<file path="config.mk">
export PLATFORM = ihp-sg13g2
export DESIGN_NAME = mem_access_ctrl
export DESIGN_NICKNAME = d
export VERILOG_FILES = /design/src/rtl/mem_access_ctrl.sv
export SDC_FILE = /design/constraint.sdc
export NUM_CORES = 1
export LEC_CHECK = 0
export BUFFER_PORTS_ARGS = -buffer_cell sg13g2_buf_2
export CORE_MARGIN = 30
export CORE_UTILIZATION = 51
export DETAILED_ROUTE_END_ITERATION = 12
export PLACE_DENSITY = 0.89
export SLEW_MARGIN = 30
export SYNTH_ARGS = -nofsm -noshare
export SYNTH_HDL_FRONTEND = slang
export SYNTH_SLANG_ARGS = --single-unit
</file>
<file path="constraint.sdc">
create_clock -name clock -period 3.6 [get_ports clock]
set_clock_uncertainty 0.2 [all_clocks]
set_input_delay 0.36 -clock clock [delete_from_list [all_inputs] [get_ports clock]]
set_output_delay 0.36 -clock clock [all_outputs]
set_load 0.02 [all_outputs]
</file>
<file path="src/rtl/mem_access_ctrl.sv">
// Load/store sequencer from the MEM stage onto a req/ack data-RAM bus; 3 cycles minimum (IDLE, BUS, DONE).
// Backpressure: stall_request holds the pipeline until DONE; the bus holds the request until bus_ack or timeout.
module mem_access_ctrl #(
  parameter int TIMEOUT_CYCLES = 255
) (
  input  logic        clock,
  input  logic        reset,
  input  logic        op_valid,
  input  logic        op_store,
  input  logic [1:0]  op_size,
  input  logic        op_unsigned,
  input  logic [31:0] op_addr,
  input  logic [31:0] op_store_data,
  output logic        stall_request,
  output logic        result_valid,
  output logic [31:0] result_data,
  output logic        misaligned,
  output logic        timeout,
  output logic        bus_req,
  output logic        bus_we,
  output logic [31:0] bus_addr,
  output logic [3:0]  bus_sel,
  output logic [31:0] bus_wdata,
  input  logic        bus_ack,
  input  logic [31:0] bus_rdata
);

  localparam logic [9:0] WAIT_LAST = 10'(TIMEOUT_CYCLES - 1);

  typedef enum logic [1:0] {IDLE, BUS, DONE} state_t;

  state_t      state, state_nxt;
  logic [9:0]  wait_cnt;
  logic        lat_store, lat_unsigned;
  logic [1:0]  lat_size, lat_off;
  logic        op_misaligned, expired;
  logic [3:0]  sel_c;
  logic [31:0] wdata_c, load_ext;
  logic [7:0]  lane_b;
  logic [15:0] lane_h;

  always_comb begin
    op_misaligned = 1'b0;
    case (op_size)
      2'b01:   op_misaligned = op_addr[0];
      2'b10:   op_misaligned = |op_addr[1:0];
      2'b11:   op_misaligned = 1'b1;
      default: op_misaligned = 1'b0;
    endcase
  end

  // Big-endian lanes: byte offset 0 lives in bits 31:24.
  always_comb begin
    sel_c   = 4'b1111;
    wdata_c = op_store_data;
    case (op_size)
      2'b00: begin
        sel_c   = 4'b1000 >> op_addr[1:0];
        wdata_c = {4{op_store_data[7:0]}};
      end
      2'b01: begin
        sel_c   = op_addr[1] ? 4'b0011 : 4'b1100;
        wdata_c = {2{op_store_data[15:0]}};
      end
      default: ;
    endcase
  end

  always_comb begin
    lane_b = bus_rdata[31:24];
    case (lat_off)
      2'd1:    lane_b = bus_rdata[23:16];
      2'd2:    lane_b = bus_rdata[15:8];
      2'd3:    lane_b = bus_rdata[7:0];
      default: ;
    endcase
    lane_h   = lat_off[1] ? bus_rdata[15:0] : bus_rdata[31:16];
    load_ext = bus_rdata;
    case (lat_size)
      2'b00:   load_ext = {{24{~lat_unsigned & lane_b[7]}}, lane_b};
      2'b01:   load_ext = {{16{~lat_unsigned & lane_h[15]}}, lane_h};
      default: load_ext = bus_rdata;
    endcase
  end

  // An ack arriving on the expiry cycle takes priority over the abort.
  always_comb begin
    state_nxt     = state;
    expired       = (state == BUS) && !bus_ack && (wait_cnt == WAIT_LAST);
    stall_request = ((state == IDLE) && op_valid) || (state == BUS);
    case (state)
      IDLE:    if (op_valid) state_nxt = op_misaligned ? DONE : BUS;
      BUS:     if (bus_ack || expired) state_nxt = DONE;
      DONE:    state_nxt = IDLE;
      default: state_nxt = IDLE;
    endcase
  end

  always_ff @(posedge clock or posedge reset) begin
    if (reset) begin
      state        <= IDLE;
      wait_cnt     <= '0;
      lat_store    <= 1'b0;
      lat_unsigned <= 1'b0;
      lat_size     <= '0;
      lat_off      <= '0;
      result_valid <= 1'b0;
      result_data  <= '0;
      misaligned   <= 1'b0;
      timeout      <= 1'b0;
      bus_req      <= 1'b0;
      bus_we       <= 1'b0;
      bus_addr     <= '0;
      bus_sel      <= '0;
      bus_wdata    <= '0;
    end else begin
      state        <= state_nxt;
      result_valid <= 1'b0;
      misaligned   <= 1'b0;
      timeout      <= 1'b0;
      case (state)
        IDLE: begin
          wait_cnt <= '0;
          if (op_valid) begin
            if (op_misaligned) begin
              misaligned <= 1'b1;
            end else begin
              bus_req      <= 1'b1;
              bus_we       <= op_store;
              bus_addr     <= {op_addr[31:2], 2'b00};
              bus_sel      <= sel_c;
              bus_wdata    <= wdata_c;
              lat_store    <= op_store;
              lat_unsigned <= op_unsigned;
              lat_size     <= op_size;
              lat_off      <= op_addr[1:0];
            end
          end
        end
        BUS: begin
          if (bus_ack) begin
            bus_req <= 1'b0;
            bus_we  <= 1'b0;
            if (!lat_store) begin
              result_valid <= 1'b1;
              result_data  <= load_ext;
            end
          end else if (expired) begin
            bus_req     <= 1'b0;
            bus_we      <= 1'b0;
            timeout     <= 1'b1;
            result_data <= '0;
          end else begin
            wait_cnt <= wait_cnt + 10'd1;
          end
        end
        default: ;
      endcase
    end
  end

endmodule

</file>
==> results of run 1 <==
-- routing by layer --
layer	global-route usage [%]	share of wire (%)	vias to the layer above
Metal3	15.4	46	210
Metal5	0	0.016	-
Metal4	0.0420	3.9	4
Metal1	-	-	2655
Metal2	23.3	50	2650
-- cell families (layout without fill, tap and decap cells) --
kind of cell              count (synthesis)  in the layout  share of synthesized area, %
buffers and inverters                    61            383                          5.76
AOI/OAI and AO/OA                       151            151                          13.8
other                                     1              2                        0.0690
DFF                                     121            121                          56.3
and+or+nand+nor                         158            158                          12.9
xor gates and xnor gates                  7              7                         0.965
muxes                                    57             57                          10.2
-- power by group --
group	switching (W)	internal [W]
logic	0.000919	0.000640
clock network	0.000528	0.00132
registers	0.000218	0.00255
-- worst register-to-register path, delay by kind of cell (launching register included) --
family,cells,stage delay [ns]
AO/OA/AOI/OAI,2,0.24
buffers and inverters,4,0.63
flip-flops,1,0.23
AND/OR/NAND/NOR,3,0.57
-- per-stage QoR --
step | setup slack, ns | util, %
floorplan | 0.760 | -
global placement | 1.39 | 61.9
detailed placement | 1.33 | 61.9
CTS | 1.60 | 72.4
global route | 1.44 | 72.5
finish | 1.61 | 72.5
-- layout by cell type, fill, tap and decap left out, types with 4 or more instances in the layout --
master,n
a22oi_1,8
nor4_2,4
xor2_1,4
mux2_1,55
nor2b_1,24
a21oi_1,52
a221oi_1,8
buf_1,66
buf_8,33
buf_2,207
nand2b_1,15
nand3b_1,7
nor2_1,18
dlygate4sd3_1,35
nand2_1,73
inv_1,25
dfrbpq_1,121
buf_16,16
o21ai_1,78
nor3_1,5
-- repair_timing --
item | in CTS | in global routing
setup buffers | 0 | 0
endpoints found under the setup margin | 0 | 0
hold buffers | 34 | 1
endpoints found under the hold margin | 36 | 1
-- layout make-up --
class | instances | area share (%)
Inverter | 19 | 0.726
Timing Repair Buffer | 308 | 20.2
Multi-Input combinational cell | 373 | 27.5
Sequential cell | 121 | 40.9
Clock buffer | 49 | 10.4
Tie cell | 2 | 0.100
Clock inverter | 7 | 0.263
-- worst max-delay path by stage --
stage	startpoint	end	slack, ns	depth (start not counted)
finish	wait_cnt[1]$_DFFE_PP0P_	result_data[22]$_DFFE_PP0P_	1.61	9
global route	wait_cnt[1]$_DFFE_PP0P_	result_data[19]$_DFFE_PP0P_	1.44	9
CTS	wait_cnt[1]$_DFFE_PP0P_	result_data[19]$_DFFE_PP0P_	1.60	9
detailed placement	op_size[0]	bus_addr[22]$_DFFE_PP0P_	1.33	7
global placement	op_size[0]	bus_addr[22]$_DFFE_PP0P_	1.39	7
floorplan	reset	bus_addr[10]$_DFFE_PP0P_	0.76	1
-- state kept, by name (all words and copies together), names as in the netlist --
signal,cells
bus_addr,30
result_data,32
state,2
bus_wdata,32
bus_req,1
lat_unsigned,1
bus_we,1
misaligned,1
lat_size,2
timeout,1
result_valid,1
lat_off,2
lat_store,1
bus_sel,4
wait_cnt,10
==> results.md, run 1 <==
- Averaged over all synthesized cells, the footprint is 18.9 sq um.
- The floorplan has 37 rows.
- The mapped netlist covers 0.0105 sq mm.
- The path depth of the worst reg2reg path is 9.
- TritonCTS built the clock tree.
- The via count of the first global-routing pass is 5559.
- The horizontal extent of the die is 204 um.
- The effective utilization at floorplan is 52.6%.
- The area growth from synthesis to layout is 37.8%.
- The first-pass iteration count of the detailed router is 4.
- The region available for standard cell placement spans 0.0200 sq mm.
- The number of synthesis warnings is 1.
- The die outline area is 0.0415 sq mm.
- The number of I/O pins is 210.
- By instance count, the leading cell after synthesis is dfrbpq_1.
- Setup repair after global routing left no endpoint under its margin.
- The endpoint of the worst hold-timing path is bus_wdata[1]$_DFFE_PP0P_.
- The root cell of the clock tree is buf_8.
- The register area is 0.00593 sq mm.
- After synthesis, the most frequently instantiated cells are dfrbpq_1, o21ai_1, nand2_1.
- The worst stage delay on the critical path is 0.25 ns.
- The cell occurring most often along the worst timing path is buf_1.
- After clock tree synthesis, the clock-pin slew on the worst setup and hold paths is 0.02 ns.
- The class of the most critical setup path is flop to flop.
- The total count of max-transition violations in the final report is 0.
- Global routing consumed, over all layers together, 9.48% of the routing resources.
- The routed length on Metal3 is 13900 um.
- The total clock sinks is 121.
- dfrbpq_1 takes more of the synthesized area than any other cell.
- Based on the critical path, the design can be clocked at up to 0.502 GHz.
- The maximum buffer depth of the clock tree is 3.
- The CTS H-tree depth is 5.
- The via-per-instance ratio is 6.28.
- The repair_antennas step left the layout with diodes totalling 0.
- In the final routing, the length of wire on Metal2 measures 15200 um.
- The max-fanout violation count is 1.
- Across all register-to-register paths, the minimum setup slack is 1.61 ns.
- The critical path's top delay family is buffers and inverters.
- The flow inserted 0 tap cells.
- In the routed design, unresolved DRC markers number 0.
- The clock latency reported for the late side of the worst-skew pair is 0.36 ns.
- The number of cells upsized or downsized after cts is 0.
- Summing all multi-input logic gate instances after layout gives 0.00398 sq mm.
- The number of nets in the final layout is 978.
- The die span in y is 204 um.
- The worst-case headroom to the max-slew limit is 83.6%.
- The final-report setup violation count is 0.
- The data arrival time at the worst-slack endpoint is 2.03 ns.
- For this block, the via count after detailed routing is 5519.
- The most frequently used flop master after synthesis is dfrbpq_1.
- Of all nets on the critical path, the largest fanout is 8.
- The worst-case hold slack is 0.0206 ns.
- The leakage power is 489 nW.
- Dividing total power by cell area gives a power density of 425 mW/mm^2.
- The checks that failed: fanout limit.
- The count of buffer and inverter cells on the critical path is 4.
- The critical path capture point type is a flop.
- The final number of hold-violating endpoints is 0.
- The capture instance of the worst register-to-register path is result_data[22]$_DFFE_PP0P_.
- Port buffering added 207 buffers.
- In this run the critical register-to-register path is launched from wait_cnt[1]$_DFFE_PP0P_.
- Of the synthesized area, sequential elements account for 56.3%.
- The cell area after placement is 0.0124 sq mm.
- The filler cells instantiated in the layout total 808.
- Counting instances, the worst hold path has a depth of 2.
- The largest net degree at the start of global routing is 17.
- Detailed placement ended at an HPWL of 22700 um.
- The total wire length after detailed routing is 30300 um.
- The Metal4 layer wire length in the routed design is 1170 um.
- TritonCTS created 49 clock buffers.
- The critical-path cell with the highest stage delay is nor4_2.
- The minimum clock period is 1.99 ns.
- Synthesis instantiated 33 different standard cells from the library.
- The number of flip-flops and latches in the synthesized netlist is 121.
- The first global-routing pass estimated 43700 um of wire.
- The type of origin of the critical path is a flop.
- Of the available clock period, the critical path in the final layout requires 55.4%.
- The summed negative setup slack over all endpoints is 0 ns.
- The slew at the pin with the worst max-slew slack is 0.412 ns.
- The finished cells cover 0.0145 sq mm.
- The signal on the critical path passes through nand4_1 > nor4_2 > a21oi_2 > buf_1 > buf_1 > buf_1 > buf_1 > nand2_1 > o21ai_1.
- For the worst setup path, the data required time is 3.63 ns.
- The number of DRC violations after detailed-routing iteration 0 is 371.
- Counting tap cells, the placed design contains a total of 788 instances.
- The power after layout is 0.00617 W.
- The number of antenna violations at the first check in global routing is 0.
- The largest vdd supply drop is 0.00527 V.
- By area the synthesized netlist is led by dfrbpq_1, mux2_1, o21ai_1, nand2_1, a21oi_1.
- The finished layout holds 879 standard cells, fillers aside.
- The startpoint identified for the worst hold timing path is op_store_data[1].
- Dividing the detail-routed wire length by the instance count gives 34.5 um.
- The cell count after synthesis is 556.
- For this run the aggregate overflow at the end of global routing stands at 0.
- The area share of the leading cell type in the synthesized netlist is 56.3%.
- The run finished, with violations left.
- The post-route netlist has 30.1% of its cells at a drive strength greater than 1.
- The path class of the tightest hold or removal check is primary input to flop.
- In this run the remaining antenna-violating nets after routing total 0.
- The count of max-cap constraint violations is 0.
- The congestion estimate from routability-driven global placement came to 0.630.
Note: power is estimated with default switching activity, not from simulation.
==> run 2: changes to the inputs <==
- CORE_UTILIZATION: 51 -> 47
- PLACE_DENSITY: 0.89 -> 0.87
- clock period: 3.6 -> 1.7 ns (I/O delays scaled with it)
==> run 2 against run 1 <==
The run ends with fanout limit, setup timing unresolved. Sequential power is 110% higher. Combinational power is 130% higher. Via count is 14% higher. Cell area is 10% higher. Total power is 120% higher. First-iteration DRC count is 44% higher. Sequential share of layout area is 3.8 points lower. Utilization is 0.21 points higher. Global-route usage is 0.99 points higher. Critical endpoint is now bus_wdata[14]$_DFFE_PP0P_.
==> results.md, run 2 (synthesis results as in run 1) <==
- The run finished, with violations left.
- The final reports fail on fanout limit, setup timing.
- The number of I/O pins is 210 (unchanged).
- Counting stages on the worst path, the most repeated cell is buf_2.
- The leakage power is 560 nW (+15%).
- The global route total overflow was 0 (unchanged).
- The Metal4 layer wire length in the routed design is 2610 um (+120%).
- The number of DRC violations after detailed-routing iteration 0 is 534 (+44%).
- The count of max-cap constraint violations was 0 (unchanged).
- The clock latency reported for the late side of the worst-skew pair is 0.36 ns (about the same).
- The most common library cell in the layout ignoring fill and taps is buf_2.
- The routed length on Metal3 is 15900 um (+14%).
- The biggest fanout along the worst timing path is 8 (unchanged).
- The cell row count is 39 (+5.4%).
- The wire length of the first global-routing pass is 51600 um (+18%).
- The final instance area is 0.0160 sq mm (+10%).
- The global-route usage over all layers is 10.5% (+0.99 points).
- The number of nets with antenna violations after detailed routing is 0 (unchanged).
- The minimum clock period is 1.76 ns.
- The data arrival time at the worst-slack endpoint is 1.76 ns (-0.27 ns).
- The antenna diode count was 0 (unchanged).
- The sum of net half-perimeters after detailed placement is 21900 um (-3.7%).
- The largest net degree at the start of global routing is 17 (unchanged).
- The total clock sinks is 121 (unchanged).
- The total count of max-transition violations in the final report is 0 (unchanged).
- The TritonCTS clock tree is done.
- The horizontal extent of the die is 210 um (+2.9%).
- The cell area after placement is 0.0125 sq mm (+1.0%).
- The maximum buffer depth of the clock tree is 3 (unchanged).
- The post-route non-filler standard cell count came to 973 (+11%).
- The total CTS buffers was 49 (unchanged).
- The top cell types in the final layout, fill and taps aside, are buf_2, dfrbpq_1, dlygate4sd3_1.
- The area growth from synthesis to layout is 52.0%.
- The routed length on Metal2 is 18400 um (+21%).
- The largest registers in the layout are bus_wdata x32, result_data x32, bus_addr x30.
- The total instance count after detailed placement is 798 (+1.3%).
- The detail-routed net length per standard cell is 37.9 um (+9.9%).
- Setup repair after global routing could not meet its margin everywhere.
- The CTS H-tree depth is 5 (unchanged).
- The number of buffers added on ports is 207 (unchanged).
- After layout, the worst path uses 104% of the clock period.
- The slew at the pin with the worst max-slew slack is 0.238 ns (-0.174 ns).
- The class of the most critical setup path is primary input to flop.
- The number of nets in the final layout is 1072 (+9.6%).
- The worst-case headroom to the max-slew limit is 90.5% (+6.9 points).
- The first-pass iteration count of the detailed router is 6 (+2).
- For this run, the top clock speed supported by timing is 0.568 GHz.
- The final number of hold-violating endpoints is 0 (unchanged).
- The internal reg-to-reg setup slack is 0.09 ns (-1.52 ns).
- The via count of the first global-routing pass was 6329 (+14%).
- The largest vdd supply drop is 0.0118 V (+120%).
- The worst stage delay on the critical path is 0.40 ns (+0.15 ns).
- The worst setup path is captured at a flop.
- The via-per-instance ratio is 6.45 (+2.7%).
- The worst path required time is 1.70 ns (-1.93 ns).
- The post-detailed-route DRC marker count is 0 (unchanged).
- The final-report setup violation count is 5 (+5).
- The critical-path cell with the highest stage delay is dlygate4sd3_1.
- The tree is rooted in a buf_8.
- The clock input transition at the sequential cells of the worst setup and hold paths was 0.03 ns (about the same).
- The smallest setup slack after layout is -0.0615 ns (-1.67 ns).
- The count of buffer and inverter cells on the critical path is 5 (+1).
- The number of antenna violations at the first check in global routing is 0 (unchanged).
- The placeable core area is 0.0220 sq mm (+10%).
- The number of tap cells added at floorplan is 0 (unchanged).
- The total wire length after detailed routing is 36900 um (+22%).
- The count of vias placed by the detailed router came to 6277 (+14%).
- The max-fanout violation count is 1 (unchanged).
- Walking the worst path, the cells encountered are dlygate4sd3_1 > buf_2 > or2_1 > o21ai_1 > buf_1 > nand2b_1 > buf_2 > buf_2 > o21ai_1.
- The effective utilization at floorplan was 47.8% (-4.8 points).
- The total power per unit cell area was 842 mW/mm^2 (+98%).
- The proportion of layout cells with a drive suffix above 1 is 29.9% (-0.24 points).
- The die span in y is 210 um (+2.9%).
- The final weighted congestion in routability-driven placement is 0.599 (-4.9%).
- The summed negative setup slack over all endpoints is -0.167 ns (-0.167 ns).
- Among cell families on the critical path, the largest total delay comes from buffers and inverters.
- In this run the worst hold path is classified as flop to flop.
- The die outline area is 0.0440 sq mm (+6.0%).
- The type of origin of the critical path is a primary input.
[run 2: cell count changes in the layout (fill, tap and decap cells not counted)]
cell	change
buf_1	-8
inv_2	+1
buf_4	+4
buf_8	+1
inv_1	-1
nor2_1	-2
nor2_2	+2
nor2b_1	-1
buf_2	+17
nor2b_2	+1
dlygate4sd3_1	+80
[run 2: report_power, final]
group	switching [W]	total (W)	internal (W)
sequential	0.000514	0.00591	0.00539
combinational	0.00206	0.00358	0.00152
clock	0.00119	0.00398	0.00280
total	0.00376	0.0135	0.00970
[run 2: cell type report]
class	count	area, sq um
repair buffers	402	4410
flip-flops and latches	121	5930
clock inverters	7	38.1
tie cells	2	14.5
inverters	19	107
clock buffers	49	1500
fillers	810	6010
multi-input cells	373	4000
[run 2: through the flow]
step	hold slack, ns	util, %	total power (W)	setup slack, ns
floorplan	0.0645	-	0.00766	0.0608
global placement	0.0705	56.9	0.00897	0.215
detailed placement	0.0762	56.9	0.00906	0.172
CTS	0.0824	72.4	0.0132	0.0184
global route	0.0965	72.7	0.0139	-0.131
finish	0.0795	72.7	0.0135	-0.0615
[run 2: what timing repair did]
item / CTS / global route
resized for setup: 0 / 15
endpoints found under the hold margin: 111 / 0
hold buffers: 115 / 0
setup buffers: 0 / 4
setup endpoints to repair: 0 / 34
[run 2: worst min-delay path: stages (launching register included)]
cell and delay [ns]:
dfrbpq_1 0.17, nand2_1 0.04, o21ai_1 0.04
[run 2: worst paths after layout]
check / cells after the start / endpoint / startpoint
min in group asynchronous: 3 / bus_wdata[12]$_DFFE_PP0P_ / reset
max in group asynchronous: 5 / bus_wdata[2]$_DFFE_PP0P_ / reset
worst min register to register: 2 / result_data[13]$_DFFE_PP0P_ / result_data[13]$_DFFE_PP0P_
worst max-delay path: 9 / bus_wdata[14]$_DFFE_PP0P_ / op_addr[0]
worst max register to register: 6 / result_data[12]$_DFFE_PP0P_ / lat_off[1]$_DFFE_PP0P_
worst min-delay path: 2 / result_data[13]$_DFFE_PP0P_ / result_data[13]$_DFFE_PP0P_
[run 2: routing by layer]
metal,track usage [%],share of wire (%),vias to the layer above
Metal5,0,0.081,-
Metal4,0.708,7.1,4
Metal3,16.3,43,372
Metal2,26.1,50,3047
Metal1,-,-,2854
==> run 3: changes to the inputs <==
- PLACE_DENSITY: 0.87 -> 0.79
- SLEW_MARGIN: 30 -> unset
==> run 3 against run 2 <==
Sequential cell count is the same. Cell count shrank 0.82%. Non-clock buffer count shrank 8. Global-route usage shrank 0.87 points. Worst setup slack gained 0.13 ns. Clock power shrank 1%. Routed wire length shrank 11%. Die area is the same. Largest power group unchanged. Sequential share of layout area grew 0.27 points. The flow finishes with violations (fanout limit). Via count shrank 6.7%. Largest cell class unchanged. Worst hold slack lost 0.0070 ns. Maximum frequency grew 7.9%.
==> results.md, run 3 (synthesis results as in run 1) <==
- The wire length of the first global-routing pass was 47300 um (-8.4%).
- The via count of the first global-routing pass came to 5963 (-5.8%).
- The antenna diode count is 0 (unchanged).
- The worst path required time is 1.74 ns (+0.04 ns).
- The global-route usage over all layers is 9.60% (-0.87 points).
- The number of nets in the final layout was 1064 (-0.75%).
- The data arrival time at the worst-slack endpoint is 1.67 ns (-0.09 ns).
- The effective utilization at floorplan is 47.8% (unchanged).
- The total wire length after detailed routing is 32700 um (-11%).
- The die span in y came to 210 um (unchanged).
- The class of the most critical setup path is primary input to flop.
- The cell area after placement is 0.0125 sq mm (-0.14%).
- The final number of hold-violating endpoints is 0 (unchanged).
- The minimum clock period is 1.63 ns (-0.129 ns).
- The cell row count was 39 (unchanged).
- The biggest fanout along the worst timing path is 8 (unchanged).
- The fmax was 0.613 GHz (+7.9%).
- The worst-case headroom to the max-slew limit came to 83.6% (-6.9 points).
- The maximum buffer depth of the clock tree was 3 (unchanged).
- The number of DRC violations after detailed-routing iteration 0 is 379 (-29%).
- The final-report setup violation count was 0 (-5).
- The launch instance of the worst min-delay path is op_size[1].
- The launching element of the worst setup path is op_size[0].
- The via-per-instance ratio is 6.07 (-5.9%).
- The number of I/O pins is 210 (unchanged).
- The clock latency reported for the late side of the worst-skew pair came to 0.36 ns (about the same).
- The total power per unit cell area is 833 mW/mm^2 (-0.98%).
- The number of buffers added on ports is 207 (unchanged).
- The number of antenna violations at the first check in global routing is 0 (unchanged).
- The max-fanout violation count is 1 (unchanged).
- The number of nets with antenna violations after detailed routing is 0 (unchanged).
- The internal reg-to-reg setup slack is 0.15 ns (+0.06 ns).
- TritonCTS built the clock tree.
- The largest vdd supply drop is 0.0126 V (+6.6%).
- The hold path depth is 5 (+3).
- The internal power is 0.00966 W (-0.41%).
- The share of total power in the clock network was 29.7% (about the same).
- The root cell of the clock tree is buf_8.
- The placeable core area is 0.0220 sq mm (unchanged).
- The leakage power is 557 nW (-0.49%).
- The summed negative setup slack over all endpoints is 0 ns (+0.167 ns).
- The switching power of the nets is 0.00357 W (-5.0%).
- STA classifies the critical path endpoint as a flop.
- The count of vias placed by the detailed router is 5856 (-6.7%).
- The type of the worst min-delay path is primary input to flop.
- The path depth of the worst reg2reg path is 8 (+2).
- The horizontal extent of the die is 210 um (unchanged).
- In the layout the commonest cells are buf_2, dfrbpq_1, dlygate4sd3_1.
- In this run the critical register-to-register path is captured at bus_wdata[30]$_DFFE_PP0P_.
- The proportion of layout cells with a drive suffix above 1 is 28.9% (-1.0 points).
- The post-detailed-route DRC marker count is 0 (unchanged).
- The startpoint identified for the worst register-to-register timing path is state[1]$_DFFE_PP0P_.
- The final instance area is 0.0159 sq mm (-0.73%).
- The count of max-cap constraint violations was 0 (unchanged).
- The global route total overflow is 0 (unchanged).
- The flow ran to the end, but the final reports show violations.
- The sequential share of power is 44.3% (+0.4 points).
- Setup repair after global routing left no endpoint under its margin.
- The final weighted congestion in routability-driven placement is 0.624 (+4.2%).
- In the final layout, the registers with the most flip-flops are bus_wdata x32, result_data x32, bus_addr x30.
- The slew at the pin with the worst max-slew slack is 0.411 ns (+0.173 ns).
- The largest net degree at the start of global routing is 17 (unchanged).
- The net switching fraction of the power is 27.0% (-0.94 points).
- The type of origin of the critical path is a primary input.
- The total CTS buffers is 49 (unchanged).
- The number of tap cells added at floorplan was 0 (unchanged).
- The share of the core filled with cells in the final layout is 72.2% (-0.53 points).
- The total clock sinks came to 121 (unchanged).
- The first-pass iteration count of the detailed router was 5 (-1).
- The total count of max-transition violations in the final report is 0 (unchanged).
- The combinational cell fraction of total power is 26.1% (-0.5 points).
- The clock input transition at the sequential cells of the worst setup and hold paths is 0.02 ns (about the same).
- The post-route clock period utilization is 96.0% (-7.6 points).
- The worst-case hold slack is 0.0725 ns (-0.00703 ns).
- The relative area change from synthesis to final layout is 50.9%.
- The number of fillers in the final layout is 869 (+7.3%).
- The detail-routed net length per standard cell is 33.9 um (-11%).
- The library cell used most frequently in the layout, excluding fill and tap cells, is buf_2.
- The die outline area is 0.0440 sq mm (unchanged).
- The final reports fail on fanout limit.
- The CTS H-tree depth came to 5 (unchanged).
- The sum of net half-perimeters after detailed placement was 22000 um (+0.90%).
- The endpoint of the worst hold-timing path is bus_req$_DFFE_PP0P_.
==> run 3: cell count changes in the layout (fill, tap and decap cells not counted) <==
cell and change:
buf_2 -9, buf_1 +5, dlygate4sd3_1 -3, nor2_1 +2, nor2_2 -2, buf_4 -1
==> run 3: worst max path at each step <==
stage	depth (start not counted)	endpoint
CTS	8	bus_addr[24]$_DFFE_PP0P_
floorplan	1	bus_addr[10]$_DFFE_PP0P_
finish	10	bus_wdata[30]$_DFFE_PP0P_
global route	10	bus_wdata[30]$_DFFE_PP0P_
global placement	7	bus_addr[23]$_DFFE_PP0P_
detailed placement	7	bus_addr[20]$_DFFE_PP0P_
==> run 3: layer usage <==
metal	routed length, um	track usage [%]	share of wire [%]
Metal2	16400	23.2	50
Metal3	14800	15.5	45
Metal4	1510	0.550	4.6
Metal5	21	0	0.064
==> run 3: cell type report <==
type | count | area (sq um) | share of cell area, %
Timing Repair Buffer | 394 | 4300 | 27.1
Tie cell | 2 | 14.5 | 0.0914
Sequential cell | 121 | 5930 | 37.3
Clock inverter | 7 | 38.1 | 0.240
Inverter | 19 | 107 | 0.674
Clock buffer | 49 | 1500 | 9.47
Multi-Input combinational cell | 373 | 3990 | 25.1
==> run 3: per-stage QoR <==
step | std cells | setup WS [ns] | power, W
2_1_floorplan | 557 | 0.0608 | 0.00766
3_3_place_gp | 797 | 0.143 | 0.00895
3_5_place_dp | 797 | 0.114 | 0.00907
4_1_cts | 965 | 0.0793 | 0.0132
5_1_grt | 965 | 0.0128 | 0.0138
6_report | 965 | 0.0675 | 0.0132
==> run 3: power by group through the flow <==
stage / clock network (W) / registers [W] / logic (W)
2_1_floorplan: 0 / 0.00632 / 0.00134
3_3_place_gp: 0 / 0.00580 / 0.00315
3_5_place_dp: 0 / 0.00584 / 0.00323
4_1_cts: 0.00394 / 0.00583 / 0.00340
5_1_grt: 0.00411 / 0.00594 / 0.00371
6_report: 0.00393 / 0.00586 / 0.00345
==> run 3: timing repair <==
| action | CTS | global route |
|---|---|---|
| setup buffers | 0 | 0 |
| endpoints found under the setup margin | 0 | 23 |
| hold buffers | 112 | 0 |
| resized for setup | 0 | 4 |
| hold endpoints to repair | 115 | 0 |
==> run 3: worst max-delay path, stage by stage <==
cell           delay (ns)
buf_2                0.08
dlygate4sd3_1        0.43
or2_1                0.14
o21ai_1              0.15
nand2b_1             0.13
buf_4                0.12
buf_2                0.12
buf_1                0.17
nand2_1              0.09
o21ai_1              0.06
